`config.mk`:
```
export PLATFORM = asap7
export DESIGN_NAME = alu_arbiter
export DESIGN_NICKNAME = d
export VERILOG_FILES = /design/src/rtl/pico_pkg.sv /design/src/rtl/alu.sv /design/src/rtl/alu_arbiter.sv
export SDC_FILE = /design/constraint.sdc
export NUM_CORES = 1
export LEC_CHECK = 0
export ABC_AREA = 0
export BUFFER_PORTS_ARGS = -buffer_cell BUFx2_ASAP7_75t_R
export CORE_MARGIN = 1
export CORE_UTILIZATION = 32
export CORNER = BC
export CTS_BUF_LIST = BUFx16f_ASAP7_75t_R
export CTS_CLUSTER_DIAMETER = 5
export CTS_CLUSTER_SIZE = 10
export DETAILED_ROUTE_END_ITERATION = 6
export PLACE_DENSITY = 0.55
export SYNTH_ARGS = -nofsm -noshare
export SYNTH_HDL_FRONTEND = slang
export SYNTH_HIERARCHICAL = 1
export SYNTH_MINIMUM_KEEP_SIZE = 0
export SYNTH_SLANG_ARGS = --single-unit
export TNS_END_PERCENT = 5
```
`constraint.sdc`:
```
# times in ps, capacitances in fF
create_clock -name clk_i -period 670 [get_ports clk_i]
set_clock_uncertainty 10 [all_clocks]
set_input_delay 67 -clock clk_i [delete_from_list [all_inputs] [get_ports clk_i]]
set_output_delay 67 -clock clk_i [all_outputs]
set_load 0.5 [all_outputs]
```
`src/rtl/pico_pkg.sv`:
```
// ---------------------------------------------------------------------------
// pico_pkg
// Shared definitions for the pico datapath: operand width, ALU opcode
// encoding (F_*) and the bit positions of the four status flags inside the
// {Z,N,V,C} flag vector produced by the ALU.
// ---------------------------------------------------------------------------
package pico_pkg;

    localparam int N = 8;

    localparam logic [2:0] F_A   = 3'd0;
    localparam logic [2:0] F_ADD = 3'd1;
    localparam logic [2:0] F_SUB = 3'd2;
    localparam logic [2:0] F_MUL = 3'd3;
    localparam logic [2:0] F_AND = 3'd4;
    localparam logic [2:0] F_OR  = 3'd5;
    localparam logic [2:0] F_XOR = 3'd6;
    localparam logic [2:0] F_NOT = 3'd7;

    localparam int FLAG_C = 0;
    localparam int FLAG_V = 1;
    localparam int FLAG_N = 2;
    localparam int FLAG_Z = 3;

endpackage

```
`src/rtl/alu.sv`:
```
// ---------------------------------------------------------------------------
// alu
// Purely combinational 8-bit pico ALU.
// Ports:
//   i_op    in  3  opcode (F_* encoding from pico_pkg)
//   i_a     in  N  operand a
//   i_b     in  N  operand b
//   o_res   out N  result
//   o_flags out 4  {Z,N,V,C}
// Z and N always come from the add/sub path; C and V are only driven for
// ADD and SUB and read as 0 otherwise. For SUB, C means "borrow".
// ---------------------------------------------------------------------------
module alu
    import pico_pkg::*;
(
    input  logic [2:0]   i_op,
    input  logic [N-1:0] i_a,
    input  logic [N-1:0] i_b,
    output logic [N-1:0] o_res,
    output logic [3:0]   o_flags
);

    logic         w_sub;
    logic         w_arith;
    logic [N-1:0] w_b_eff;
    logic [N:0]   w_sum;

    // Subtraction is a + ~b + 1 on the same adder.
    assign w_sub   = (i_op == F_SUB);
    assign w_arith = (i_op == F_ADD) || w_sub;
    assign w_b_eff = w_sub ? ~i_b : i_b;
    assign w_sum   = {1'b0, i_a} + {1'b0, w_b_eff} + {{N{1'b0}}, w_sub};

    always_comb begin
        // NOTE: default first so every path assigns o_res and no latch is inferred.
        o_res = w_sum[N-1:0];
        case (i_op)
            F_A:     o_res = i_a;
            F_MUL:   o_res = i_a * i_b;
            F_AND:   o_res = i_a & i_b;
            F_OR:    o_res = i_a | i_b;
            F_XOR:   o_res = i_a ^ i_b;
            F_NOT:   o_res = ~i_a;
            default: o_res = w_sum[N-1:0];
        endcase
    end

    assign o_flags[FLAG_Z] = (w_sum[N-1:0] == '0);
    assign o_flags[FLAG_N] = w_sum[N-1];
    // Overflow: operands agree in sign but the sum does not.
    assign o_flags[FLAG_V] = w_arith && (i_a[N-1] == w_b_eff[N-1])
                                     && (w_sum[N-1] != i_a[N-1]);
    // Carry out inverted for SUB to give a borrow flag.
    assign o_flags[FLAG_C] = w_arith && (w_sum[N] ^ w_sub);

endmodule

```
`src/rtl/alu_arbiter.sv`:
```
// ---------------------------------------------------------------------------
// alu_arbiter
// Shares one pico ALU between port 0 (execute) and port 1 (address/PC
// helper). Round-robin grant, one-entry registered result stage with
// valid/ready backpressure, and the architectural flags register.
// Optional feature macro: ALU_ARB_LOCK_EN (port lock for multi-byte chains).
// Ports:
//   clk_i, rst_ni            clock, synchronous active-low reset
//   req_i[1:0]               per-port request (held until granted)
//   op0_i/op1_i, a*/b*       per-port opcode and operands
//   upd0_i/upd1_i            granted op loads flags_o
//   lock_i[1:0]              per-port lock (ignored unless ALU_ARB_LOCK_EN)
//   gnt_o[1:0]               one-hot combinational grant
//   res_valid_o/res_ready_i  result handshake
//   res_id_o, res_o          issuing port and held result
//   res_flags_o, flags_o     held result flags, architectural flags {Z,N,V,C}
// ---------------------------------------------------------------------------
module alu_arbiter
    import pico_pkg::*;
(
    input  logic         clk_i,
    input  logic         rst_ni,
    input  logic [1:0]   req_i,
    input  logic [2:0]   op0_i,
    input  logic [2:0]   op1_i,
    input  logic [N-1:0] a0_i,
    input  logic [N-1:0] b0_i,
    input  logic [N-1:0] a1_i,
    input  logic [N-1:0] b1_i,
    input  logic         upd0_i,
    input  logic         upd1_i,
    input  logic [1:0]   lock_i,
    output logic [1:0]   gnt_o,
    output logic         res_valid_o,
    input  logic         res_ready_i,
    output logic         res_id_o,
    output logic [N-1:0] res_o,
    output logic [3:0]   res_flags_o,
    output logic [3:0]   flags_o
);

    logic         r_res_valid;
    logic         r_res_id;
    logic [N-1:0] r_res;
    logic [3:0]   r_res_flags;
    logic [3:0]   r_flags;
    logic         r_last;

    logic         w_free;
    logic [1:0]   w_req_eff;
    logic [1:0]   w_gnt;
    logic         w_sel;
    logic         w_upd;
    logic [2:0]   w_op;
    logic [N-1:0] w_a;
    logic [N-1:0] w_b;
    logic [N-1:0] w_alu_res;
    logic [3:0]   w_alu_flags;

    // The stage can take a new op if it is empty or draining this cycle.
    assign w_free = !r_res_valid || res_ready_i;

`ifdef ALU_ARB_LOCK_EN
    logic r_lock_active;
    logic r_lock_owner;

    // While locked, only the owner's request is visible, even when idle.
    assign w_req_eff = !r_lock_active ? req_i
                     : (r_lock_owner ? (req_i & 2'b10) : (req_i & 2'b01));

    always_ff @(posedge clk_i) begin
        if (!rst_ni) begin
            r_lock_active <= 1'b0;
            r_lock_owner  <= 1'b0;
        end else if (|w_gnt) begin
            // Any grant sets or clears ownership from the granted port's lock bit.
            r_lock_active <= lock_i[w_sel];
            r_lock_owner  <= w_sel;
        end
    end
`else
    logic w_unused_lock;
    assign w_unused_lock = ^lock_i;
    assign w_req_eff     = req_i;
`endif

    always_comb begin
        w_gnt = 2'b00;
        if (rst_ni && w_free) begin
            case (w_req_eff)
                2'b01:   w_gnt = 2'b01;
                2'b10:   w_gnt = 2'b10;
                2'b11:   w_gnt = r_last ? 2'b01 : 2'b10;
                default: w_gnt = 2'b00;
            endcase
        end
    end

    assign gnt_o = w_gnt;
    assign w_sel = w_gnt[1];
    assign w_op  = w_sel ? op1_i  : op0_i;
    assign w_a   = w_sel ? a1_i   : a0_i;
    assign w_b   = w_sel ? b1_i   : b0_i;
    assign w_upd = w_sel ? upd1_i : upd0_i;

    alu u_alu (
        .i_op    (w_op),
        .i_a     (w_a),
        .i_b     (w_b),
        .o_res   (w_alu_res),
        .o_flags (w_alu_flags)
    );

    // NOTE: reset is synchronous here (sampled on the clock edge), not async.
    always_ff @(posedge clk_i) begin
        if (!rst_ni) begin
            r_res_valid <= 1'b0;
            r_res_id    <= 1'b0;
            r_res       <= '0;
            r_res_flags <= '0;
            r_flags     <= '0;
            r_last      <= 1'b1;
        end else if (|w_gnt) begin
            // NOTE: non-blocking so every register samples pre-edge values.
            r_res_valid <= 1'b1;
            r_res_id    <= w_sel;
            r_res       <= w_alu_res;
            r_res_flags <= w_alu_flags;
            r_last      <= w_sel;
            if (w_upd) begin
                r_flags <= w_alu_flags;
            end
        end else if (res_ready_i) begin
            r_res_valid <= 1'b0;
        end
    end

    assign res_valid_o = r_res_valid;
    assign res_id_o    = r_res_id;
    assign res_o       = r_res;
    assign res_flags_o = r_res_flags;
    assign flags_o     = r_flags;

endmodule
```
Yosys cells after proc, flatten, opt, wreduce, memory -nomap -nowiden:

Cells that the tools add are included.

* input port bits: 47
* register bits after elaboration: 19
* output and inout bits: 20

* bitwise gates (word level): 6
* mux-type cells: 11
* $mul: 1
* equal/unequal tests: 12
* add/subtract/negate cells: 2
* reductions and logical operators: 12

Operator list (count)
* 8-bit one-hot mux with 6 select lines: 1
* 8-bit two-way mux: 3
* 8-bit NOT: 2
* 3-bit equality test (second input constant): 4
* 8-bit by 8-bit adder with 9-bit output: 1
* 9-bit by 1-bit adder with 9-bit output: 1
* 8-bit AND: 1
* 8-bit zero test: 1
* 8-bit by 8-bit multiplier with 8-bit output: 1
* 8-bit OR: 1
* 8-bit bitwise XOR: 1
* 3-bit by 2-bit equality test with 1-bit output (second input constant): 2
* 2-bit one-hot mux with 3 select lines: 1
* 2-bit equality test (second input constant): 2
* 1-bit logical AND: 4
* 2-bit two-way mux: 2
* 3-bit by 1-bit equality test with 1-bit output (second input constant): 1
* 3-bit zero test: 1
* 1-bit two-way mux: 3
* 3-bit two-way mux: 1
* 2-bit by 1-bit equality test with 1-bit output (second input constant): 1
* 1-bit logical OR: 2
* 2-bit AND reduction: 1
* 2-bit nonzero test: 1
* 5 further kinds: 5

Logic depth before layout (Yosys ltp):

Gate-level depths: netlist (run 1).

* word-level depth: 11
* mapped depth: 25
* gate-level depth less buffers: 22

By module:

Netlist (run 1), hierarchy kept.

Modules (own cells, without submodules)
* alu: cells each 264, area an instance 29.466 µm², seq. area each 0.000 µm², instances 1
* alu_arbiter: cells each 143, area an instance 16.738 µm², seq. area each 5.540 µm², instances 1

Least setup slack after synthesis (run 1):

Ideal clock, no wire load.

* kind: input-to-reg
* start: input rst_ni
* end: register r_res[5], in the netlist res_o[5]
* path slack: 85.4 ps
* buffers on the path: 3
* arrival time: 564.5 ps
* stages: 23
* library setup time: 10.1 ps
* cells stage by stage: BUFx6f -> OAI21x1 -> AO211x2 -> INVx3 -> BUFx6f -> AND2x2 -> AO21x1 -> BUFx2 -> AND2x2 -> AND3x1 -> FAx1 -> XOR2x2 -> FAx1 -> FAx1 -> INVx1 -> FAx1 -> AND2x2 -> AO21x1 -> AO21x1 -> AO22x1 -> OR3x1 -> OR2x2 -> OA211x2

* elaborated cells between the ends (all ways): 23

RTL lines
* start: declaration: line alu_arbiter.sv:22 `input logic rst_ni,`
* 1-bit logical AND (*): line alu_arbiter.sv:89 `if (rst_ni && w_free) begin`
* 2-bit two-way mux (*): line alu_arbiter.sv:89
* 8-bit two-way mux (*): line alu_arbiter.sv:102 `assign w_a = w_sel ? a1_i : a0_i;`
* net w_a[1]: line alu_arbiter.sv:55 `logic [N-1:0] w_a;`
* branches (longest 2 deep; another with 8-bit by 8-bit multiplier with 8-bit output)
* 8-bit one-hot mux with 6 select lines (*): line alu.sv:37 `case (i_op)`
* net w_alu_res[5]: line alu_arbiter.sv:57 `logic [N-1:0] w_alu_res;`
* end signal: assignment: line alu_arbiter.sv:127 `r_res <= w_alu_res;`
* end: declaration: line alu_arbiter.sv:44 `logic [N-1:0] r_res;`

Mark *: on every way through the listed nets, which the timed path passes.
A chain may end at the register's enable or synchronous reset.

Worst setup path after layout (run 1):

* start: input res_ready_i
* end: register r_res_flags[3], in the netlist res_flags_o[3]

* cells in the longest elaborated chain, start to end: 9
* elaborated cells between the ends (all ways): 13

RTL lines
* start: declaration: line alu_arbiter.sv:35 `input logic res_ready_i,`
* 1-bit logical OR (*): line alu_arbiter.sv:61 `assign w_free = !r_res_valid || res_ready_i;`
* 1-bit logical AND (*): line alu_arbiter.sv:89
* 2-bit two-way mux (*): line alu_arbiter.sv:89
* 3-bit two-way mux (*): line alu_arbiter.sv:101 `assign w_op = w_sel ? op1_i : op0_i;`
* net w_op[1]: line alu_arbiter.sv:54 `logic [2:0] w_op;`
* 3-bit by 2-bit equality test with 1-bit output (*): line alu.sv:29 `assign w_sub = (i_op == F_SUB);`
* 8-bit two-way mux: line alu.sv:31 `assign w_b_eff = w_sub ? ~i_b : i_b;`
* 8-bit by 8-bit adder with 9-bit output: line alu.sv:32 `assign w_sum = {1'b0, i_a} + {1'b0, w_b_eff} + {{N{1'b0}}, w_sub};`
* 9-bit by 1-bit adder with 9-bit output (*): line alu.sv:32
* net w_alu_flags[2]: line alu_arbiter.sv:58 `logic [3:0] w_alu_flags;`
* 8-bit zero test (*): line alu.sv:48 `assign o_flags[FLAG_Z] = (w_sum[N-1:0] == '0);`
* net w_alu_flags[3]: line alu_arbiter.sv:58
* end signal: assignment: line alu_arbiter.sv:128 `r_res_flags <= w_alu_flags;`
* end: declaration: line alu_arbiter.sv:45 `logic [3:0] r_res_flags;`

The timed path passes the listed nets; every way through them passes the cells marked *.

==> qor.csv, run 1 <==
metric,value,unit
grt_pass1_vias,3438,
hp-class,register to register,
worstPathArrival,584,ps
maxSlewViolCount,0,
clk_latency,28,ps
num_antenna_cells,0,
netlist_instances,407,
port_buffers,64,
setup_tns,0,ps
min_path_cells,3,
top_usage_layer,M2,
m2_usage,14.27,%
stdcell_count,541,
die_height,14.02,um
crit_path_end,res_flags_o[3],
leakagePower,36.60,nW
dieArea,196.4,um^2
clk_pin_slew_worst_paths,8,ps
holdBufCountCts,0,
drive_above_1_share,51.21,%
ff2ff_setup_slack,96,ps
vdd_drop_max,2165,uV
firstDrtPassIters,4,
status,completed,
cts_made_buffers,3,
synthesis.nets,471,
hold_viol,0,
drt-vias-per-instance,6.536,
dp_hpwl,811.4,um
dp_cells,537,
ys_ff_latch,19,
worstReg2RegEnd,res_flags_o[3],
dieWidth,14.02,um
grt_max_degree,29,
max_slew.worst_pin.slew,80.36,ps
rr_worst_depth,22,
synth_most_common_cell,AND2x2,
startpoint,res_ready_i,
synth_ff_type,DFFHQNx1,
synthToLayoutAreaGrowth,12.91,%
period_minus_slack,576.0,ps
syn_area,46.20,um^2
power,326.4,uW
async_reset_ff_share,0,%
synth_area_leaders,"DFFHQNx1 12%, AND2x2 9.3%, FAx1 7.5%, AO21x1 7.2%, XNOR2x2 6.9%",
synth_top_area_share,11.99,%
initial_core_util,32.44,%
wl_per_cell,1.837,um
powerDensity,6256,nW/um^2
use_m3,12.96,%
dr.first_iter.drc_count,101,
required,678,ps
syn_area_per_cell,0.1135,um^2
root_buffer,BUFx16f,
grt.m4_usage,1.647,%
ctsResizeCount,0,
critical_path.startpoint_type,primary input,
drtAntennaViolNets,0,
maxCapViolations,0,
synth.distinct_cells,40,
end_kind,register,
grt_pass1_wl,1621,um
cts_buffer_depth,2,
crit_path_max_fanout,25,
drt_wl_total,994,um
synth_seq_area_share,11.99,%
cts_tree,done,
core_area,142.4,um^2
crit_type,primary input to register,
gp_congestion,0.5609,
synth_top_area_cell,DFFHQNx1,
postCtsSetupRepairBufs,0,
clock_sinks,19,
cts-htree-levels,1,
slew_headroom,74.89,%
yosysWarnings,33,
yosys-top-cells-count,"49 x AND2x2, 40 x INVx1, 38 x AO21x1",
utilization,36.63,%
r2r-start,res_valid_o,
grt_setup_unrepaired,false,
max_freq,1736,MHz
grtUsageTotal,6.246,%
drc,0,
nets,518,
io_pins,67,
vias,3536,
period_share,85.97,%
rows,44,
finalSetupViolCount,0,
grt_overflow_total,0,
[placed cells by master, fill, tap and decap left out, types with 4 or more instances in the layout]
cell      count
BUFx2        64
AND2x2       49
INVx1        40
AO21x1       38
NAND2x1      32
OA211x2      20
XNOR2x2      20
DFFHQNx1     19
OA21x2       17
FAx1         17
OR2x2        16
AND3x1       15
XOR2x2       13
BUFx3        12
OAI21x1      11
NOR2x1        9
OR3x1         9
XNOR2x1       9
AO221x1       6
MAJx2         6
AND2x4        4
[registers in the layout, indices dropped and copies added (netlist names)]
register,count
res_flags_o,4
res_valid_o,1
flags_o,4
r_last,1
res_id_o,1
res_o,8
[routing by layer]
| metal | share of wire, % | vias up | wire length, um |
|---|---|---|---|
| M7 | 0 | - | 0 |
| M6 | 0 | 0 | 0 |
| M5 | 3.2 | 0 | 32 |
| M4 | 8.7 | 35 | 86 |
| M3 | 49 | 206 | 492 |
| M2 | 39 | 1910 | 383 |
| M1 | - | 1385 | - |
[power by group]
group	switching, mW	internal, mW	total, mW
Clock	0.0179	0.0414	0.0593
Sequential	0.00123	0.0486	0.0498
Combinational	0.102	0.115	0.217
[critical path, cell delays in order]
cell and delay (ps):
BUFx2 14, OAI21x1 12, AO211x2 25, INVx3 17
AND2x2 22, AO21x1 19, INVx2 16, OR3x1 40
XNOR2x2 33, FAx1 25, AND2x2 24, MAJx2 20
NOR2x1 10, FAx1 19, FAx1 20, INVx1 12
FAx1 27, FAx1 43, INVx1 20, OR5x1 34
AOI211x1 17, OR2x2 19, OA211x2 19
[area by class of cell]
| class | instances | area, um^2 |
|---|---|---|
| well taps | 88 | 2.566 |
| inverters | 43 | 1.939 |
| repair buffers | 76 | 5.715 |
| clock buffers | 3 | 0.9623 |
| multi-input cells | 311 | 35.39 |
| clock inverters | 1 | 0.05832 |
| flip-flops and latches | 19 | 5.540 |
| fillers | 725 | 90.25 |
[kinds of logic (layout without fill, tap and decap cells)]
logic type | count (synthesis) | in the layout | synth area share [%]
DFF | 19 | 19 | 11.99
adders and majority gates | 23 | 23 | 9.214
AOI/OAI and AO/OA | 106 | 106 | 25.15
buffers and inverters | 77 | 123 | 11.42
and+or+nand+nor | 140 | 140 | 27.36
xor gates and xnor gates | 42 | 42 | 14.86
[stage by stage]
stage | setup slack, ps | instance area, um^2 | hold WS [ps]
floorplan | 85.37 | 46.20 | 36.93
global placement | 66.92 | 51.15 | 39.25
detailed placement | 61.50 | 51.15 | 39.48
CTS | 94.13 | 52.17 | 40.28
global route | 70.28 | 52.17 | 41.95
finish | 93.99 | 52.17 | 39.65
[worst min-delay path by stage]
stage	start	end	slack, ps
after floorplan	res_id_o	res_id_o	37
after global placement	res_id_o	res_id_o	39
after detailed placement	res_id_o	res_id_o	39
after CTS	res_id_o	res_id_o	40
after global routing	res_id_o	res_id_o	42
final	res_id_o	res_id_o	40
Power figures use the tool's default switching activity.
==> run 2, diff against run 1 <==
--- a/config.mk
+++ b/config.mk
@@ -6,7 +6,7 @@
 export NUM_CORES = 1
 export LEC_CHECK = 0
 export ABC_AREA = 0
-export BUFFER_PORTS_ARGS = -buffer_cell BUFx2_ASAP7_75t_R
+export BUFFER_PORTS_ARGS = -buffer_cell BUFx3_ASAP7_75t_R
 export CORE_MARGIN = 1
 export CORE_UTILIZATION = 32
 export CORNER = BC
@@ -14,7 +14,8 @@
 export CTS_CLUSTER_DIAMETER = 5
 export CTS_CLUSTER_SIZE = 10
 export DETAILED_ROUTE_END_ITERATION = 6
-export PLACE_DENSITY = 0.55
+export GPL_ROUTABILITY_DRIVEN = 0
+export PLACE_DENSITY = 0.57
 export SYNTH_ARGS = -nofsm -noshare
 export SYNTH_HDL_FRONTEND = slang
 export SYNTH_HIERARCHICAL = 1
==> constraint.sdc (replaced) <==
# times in ps, capacitances in fF
create_clock -name clk_i -period 485 [get_ports clk_i]
set_clock_uncertainty 10 [all_clocks]
set_input_delay 48.5 -clock clk_i [delete_from_list [all_inputs] [get_ports clk_i]]
set_output_delay 48.5 -clock clk_i [all_outputs]
set_load 0.5 [all_outputs]
==> run 2 against run 1 <==
Net effect:
- the run now ends with setup timing unresolved
- worst hold slack got worse by 6.8 ps
- largest power group unchanged
- clock power grew 39%
- critical path depth is the same
- final area is 11% higher
- first-iteration DRC count grew 20%
- worst setup slack got worse by 110 ps
- die area unchanged
- utilization increased by 4.2 points
- critical path type is now register to register
- total power up 53%
- sequential power rose by 38%
- global-route usage rose by 0.44 points
==> qor.csv, run 2 (same netlist as run 1, synthesis figures left out) <==
metric,value,unit,change
status,"finished, violations left",,was completed
violations,setup timing,,
min_from,res_ready_i,,was res_id_o
drt-vias-per-instance,6.279,,was 6.536
num_antenna_cells,0,,unchanged
nets,569,,was 518
layout_setup_ws,-12.54,ps,was 93.99 ps
root_buffer,BUFx16f,,unchanged
die_height,14.02,um,unchanged
crit_chain,"OAI21x1, AO211x2, INVx4, BUFx3, AND2x2, AO21x1, BUFx6f, NAND2x2, XNOR2x2, XOR2x2, FAx1, INVx1, NAND2x1, FAx1, INVx1, FAx1, AND2x2, AO21x1, AO21x1, AO22x1, OR3x1, OR2x2, OA211x2",,"was BUFx2, OAI21x1, AO211x2, INVx3, AND2x2, AO21x1, INVx2, OR3x1, XNOR2x2, FAx1, AND2x2, MAJx2, NOR2x1, FAx1, FAx1, INVx1, FAx1, FAx1, INVx1, OR5x1, AOI211x1, OR2x2, OA211x2"
grt_pass1_vias,3680,,was 3438
dpl_cell_area,56.16,um^2,was 51.15 um^2
end_kind,register,,unchanged
grt_max_degree,29,,unchanged
clock_sinks,19,,unchanged
post-place-ws,-57.25,ps,was 61.50 ps
maxCapViolations,0,,unchanged
maxSlewViolCount,0,,unchanged
period_share,102.6,%,
drtAntennaViolNets,0,,unchanged
worstPathArrival,512,ps,was 584 ps
dp_hpwl,876.3,um,was 811.4 um
port_buffers,64,,unchanged
ff2ff_setup_slack,-13,ps,was 96 ps
vdd_drop_max,2815,uV,was 2165 uV
grt_setup_unrepaired,true,,was false
synthToLayoutAreaGrowth,25.81,%,was 12.91%
crit_path_top_delay_cell,DFFHQNx1,,was FAx1
cpPeakStageDelay,39,ps,was 43 ps
clk_latency,28,ps,about the same
finalSetupViolCount,4,,was 0
dieWidth,14.02,um,unchanged
cts_tree,done,,unchanged
powerDensity,8573,nW/um^2,was 6256 nW/um^2
period_minus_slack,497.5,ps,
cpLargestDelayFamily,compound AO/OA/AOI/OAI gates,,was adder cells
layout_commonest_cell,BUFx3,,was BUFx2
core_area,142.4,um^2,unchanged
grt_overflow_total,0,,unchanged
final_area,58.13,um^2,was 52.17 um^2
wl_per_cell,1.791,um,was 1.837 um
drive_above_1_share,57.14,%,was 51.21%
multi_input_area,35.71,um^2,was 35.39 um^2
max_freq,2010,MHz,
firstDrtPassIters,4,,unchanged
hp-class,primary input to register,,was register to register
worst-path-buf-inv,5,,unchanged
grt_pass1_wl,1716,um,was 1621 um
crit_type,register to register,,was primary input to register
holdBufCountCts,0,,unchanged
dieArea,196.4,um^2,unchanged
grtUsageTotal,6.689,%,was 6.246%
crit_path_max_fanout,8,,was 25
rows,44,,unchanged
cts_made_buffers,3,,unchanged
holdPathEnd,res_valid_o,,was res_id_o
worstReg2RegEnd,res_o[5],,was res_flags_o[3]
rr_worst_depth,23,,was 22
drt_wl_total,1060,um,was 994 um
largest_register_ffs,8,,unchanged
seq_area,5.540,um^2,unchanged
min_path_cells,3,,unchanged
io_pins,67,,unchanged
r2r-start,res_valid_o,,unchanged
max_slew.worst_pin.slew,62.97,ps,was 80.36 ps
leakagePower,42.40,nW,was 36.60 nW
slew_headroom,80.32,%,was 74.89%
clk_pin_slew_worst_paths,8,ps,about the same
fillCellCount,731,,was 725
cts-htree-levels,1,,unchanged
critical_path.startpoint_type,register,,was primary input
final_cell_mix,"121 x BUFx3, 48 x AND2x2, 40 x INVx1, 36 x AO21x1, 30 x NAND2x1",,"was 64 x BUFx2, 49 x AND2x2, 40 x INVx1, 38 x AO21x1, 32 x NAND2x1"
required,500,ps,was 678 ps
drc,0,,unchanged
dr.first_iter.drc_count,121,,was 101
initial_core_util,32.44,%,unchanged
vias,3717,,was 3536
cts_buffer_depth,2,,unchanged
hold_viol,0,,unchanged
-- run 2: cell count changes in the layout (fill, tap and decap cells not counted), sizes merged --
cell / change
BUF: +50
INV: +1
-- run 2: metrics by stage --
| step | total power [mW] | setup TNS [ps] | util, % | cells | hold slack, ps |
|---|---|---|---|---|---|
| CTS | 0.4966 | -57.13 | 40.63 | 590 | 32.33 |
| finish | 0.4984 | -42.87 | 40.82 | 592 | 32.84 |
| global route | 0.5169 | -134.5 | 40.82 | 592 | 32.79 |
| detailed placement | 0.4029 | -234.1 | 39.43 | 582 | 39.76 |
| global placement | 0.4011 | -217.1 | 39.43 | 582 | 39.52 |
| floorplan | 0.3420 | -335.6 | - | 407 | 36.93 |
-- run 2: power by group --
group / internal [mW] / switching [mW]
Combinational: 0.197 / 0.150
Sequential: 0.0671 / 0.00150
Clock: 0.0571 / 0.0252
-- run 2: worst max-delay path by stage --
stage                      startpoint              to  slack [ps]  cells after the start
final                     res_valid_o        res_o[5]         -13                     23
after global routing           r_last        res_o[5]         -32                     23
after global placement    res_ready_i        res_o[5]         -54                     21
after floorplan                rst_ni  res_flags_o[3]         -61                     25
after CTS                 res_valid_o        res_o[5]         -19                     21
after detailed placement  res_ready_i        res_o[5]         -57                     21
-- run 2: timing repair --
item	in CTS	in global routing
setup buffers	3	2
cloned	1	0
endpoints found under the setup margin	5	5
gates resized for setup	6	3
pin swaps	6	6
-- run 2: area by class of cell --
class / instances / area share (%)
Multi-Input combinational cell: 311 / 61.42
Tap cell: 88 / 4.414
Timing Repair inverter: 1 / 0.1003
Timing Repair Buffer: 126 / 19.41
Inverter: 43 / 3.361
Clock inverter: 1 / 0.1003
Sequential cell: 19 / 9.531
Clock buffer: 3 / 1.655
-- run 2: worst min-delay path, cell delays in order --
cell and delay [ps]:
BUFx3 11, NOR2x1 6, OA21x2 16
-- run 2: layer usage --
metal | wire, um | GRT usage (%)
M7 | 0 | 0
M6 | 0 | 0
M5 | 26 | 1.188
M4 | 102 | 2.094
M3 | 524 | 13.68
M2 | 407 | 15.33
==> run 3, diff against run 2 <==
--- a/config.mk
+++ b/config.mk
@@ -10,7 +10,7 @@
 export CORE_MARGIN = 1
 export CORE_UTILIZATION = 32
 export CORNER = BC
-export CTS_BUF_LIST = BUFx16f_ASAP7_75t_R
+export CTS_BUF_LIST = BUFx4_ASAP7_75t_R BUFx8_ASAP7_75t_R
 export CTS_CLUSTER_DIAMETER = 5
 export CTS_CLUSTER_SIZE = 10
 export DETAILED_ROUTE_END_ITERATION = 6
==> run 3 against run 2 <==
Net effect:
- the flow still finishes with violations (setup timing)
- global-route usage barely moved
- critical path depth fell by 1
- clock power fell by 57%
- non-clock buffer count did not move
- die area did not move
- sequential power fell by 1%
- final cell count did not move
- highest routed layer unchanged
==> qor.csv, run 3 (same netlist as run 1, synthesis figures left out) <==
metric,value,unit,change
vdd_drop_max,1209,uV,was 2815 uV
critical_path.startpoint_type,register,,unchanged
cts_tree,done,,unchanged
leakagePower,41.69,nW,was 42.40 nW
maxCapViolations,0,,unchanged
drive_above_1_share,57.34,%,was 57.14%
cts_made_buffers,3,,unchanged
dp_hpwl,876.3,um,unchanged
crit_type,register to register,,unchanged
finalSetupViolCount,5,,was 4
cpPeakStageDelay,41,ps,was 39 ps
crit_path_max_fanout,21,,was 8
grtUsageTotal,6.657,%,was 6.689%
cpLargestDelayFamily,adder cells,,was compound AO/OA/AOI/OAI gates
drt_wl_total,1048,um,was 1060 um
synthToLayoutAreaGrowth,24.42,%,was 25.81%
utilization,40.37,%,was 40.82%
dr.first_iter.drc_count,82,,was 121
rows,44,,unchanged
num_antenna_cells,0,,unchanged
period_minus_slack,498.1,ps,was 497.5 ps
violations,setup timing,,unchanged
final_area,57.49,um^2,was 58.13 um^2
layout_setup_ws,-13.07,ps,was -12.54 ps
end_kind,register,,unchanged
hp-class,primary input to register,,unchanged
drt-vias-per-instance,6.264,,was 6.279
grt_max_degree,29,,unchanged
setup_tns,-43.08,ps,was -42.87 ps
post-place-ws,-57.25,ps,unchanged
die_height,14.02,um,unchanged
worstPathArrival,518,ps,was 512 ps
largest_register_ffs,8,,unchanged
power,450.8,uW,was 498.4 uW
crit_chain,"OAI21x1, AO211x2, BUFx6f, AO21x2, INVx2, OR3x2, XNOR2x2, FAx1, AND2x2, MAJx2, NOR2x1, FAx1, FAx1, INVx1, FAx1, FAx1, INVx1, OR5x1, AOI211x1, BUFx3, NAND2x1, OAI21x1",,"was OAI21x1, AO211x2, INVx4, BUFx3, AND2x2, AO21x1, BUFx6f, NAND2x2, XNOR2x2, XOR2x2, FAx1, INVx1, NAND2x1, FAx1, INVx1, FAx1, AND2x2, AO21x1, AO21x1, AO22x1, OR3x1, OR2x2, OA211x2"
grt_setup_unrepaired,true,,unchanged
worst_path_most_repeated_cell,FAx1,,
drtAntennaViolNets,0,,unchanged
drc,0,,unchanged
clock_sinks,19,,unchanged
maxSlewViolCount,0,,unchanged
root_buffer,BUFx4,,was BUFx16f
hold_viol,0,,unchanged
dieWidth,14.02,um,unchanged
initial_core_util,32.44,%,unchanged
grt_pass1_vias,3655,,was 3680
grt_overflow_total,0,,unchanged
final_cell_mix,"121 x BUFx3, 48 x AND2x2, 40 x INVx1, 36 x AO21x1, 30 x NAND2x1",,unchanged
cts-htree-levels,1,,unchanged
required,505,ps,was 500 ps
io_pins,67,,unchanged
grt_pass1_wl,1708,um,was 1716 um
slew_headroom,80.07,%,was 80.32%
period_share,102.7,%,was 102.6%
port_buffers,64,,unchanged
core_area,142.4,um^2,unchanged
max_slew.worst_pin.slew,63.77,ps,was 62.97 ps
dieArea,196.4,um^2,unchanged
crit_path_top_delay_cell,DFFHQNx1,,unchanged
dpl_cell_area,56.16,um^2,unchanged
wl_per_cell,1.770,um,was 1.791 um
clk_latency,39,ps,was 28 ps
layout_commonest_cell,BUFx3,,unchanged
worst-path-buf-inv,5,,unchanged
powerDensity,7842,nW/um^2,was 8573 nW/um^2
max_freq,2008,MHz,was 2010 MHz
clk_pin_slew_worst_paths,18,ps,was 8 ps
status,"finished, violations left",,unchanged
nets,569,,unchanged
cts_buffer_depth,2,,unchanged
vias,3708,,was 3717
firstDrtPassIters,4,,unchanged
## run 3: power breakdown
part / total [mW] / leakage [nW] / switching, mW / internal (mW)
sequential: 0.0678 / 3.05 / 0.00149 / 0.0663
combinational: 0.347 / 38.4 / 0.150 / 0.197
clock: 0.0356 / 0.261 / 0.0200 / 0.0156
## run 3: routing by layer
metal / routed length, um / track usage, %
M7: 0 / 0
M3: 515 / 13.59
M6: 0 / 0
M5: 26 / 1.125
M2: 405 / 15.28
M4: 100 / 2.155
## run 3: repair_timing
item	in CTS	in global routing
setup endpoints to repair	5	5
setup buffers	4	1
resized for setup	6	4
pin swaps	7	4
cloned	1	0
hold buffers	0	0
## run 3: worst paths after layout
kind	start	to	slack, ps	cells after the start
max	res_valid_o	flags_o[3]	-13	22
min	res_ready_i	res_valid_o	20	3
max reg2reg	res_valid_o	flags_o[3]	-13	22
min reg2reg	res_id_o	res_id_o	40	3
## run 3: area by class of cell
| type | instances | area, um^2 |
|---|---|---|
| fill | 733 | 84.93 |
| sequential | 19 | 5.540 |
| tap | 88 | 2.566 |
| timing repair buffer | 126 | 11.28 |
| inverter | 43 | 1.954 |
| multi-input combinational | 311 | 35.72 |
| timing repair inverter | 1 | 0.05832 |
| clock inverter | 1 | 0.05832 |
| clock buffer | 3 | 0.3062 |
## run 3: through the flow
| step | std cells | hold slack, ps |
|---|---|---|
| 2_1_floorplan | 407 | 36.93 |
| 3_3_place_gp | 582 | 39.52 |
| 3_5_place_dp | 582 | 39.76 |
| 4_1_cts | 591 | 19.50 |
| 5_1_grt | 592 | 18.91 |
| 6_report | 592 | 19.84 |
## run 3: worst reg2reg max path: cells and delay by family (launching register included)
family	cells	stage delay (ps)
AO/OA/AOI/OAI	5	95
buffers and inverters	5	71
AND/OR/NAND/NOR	5	101
adder cells (fa/ha/maj)	6	145
XOR/XNOR	1	26
flip-flops	1	41
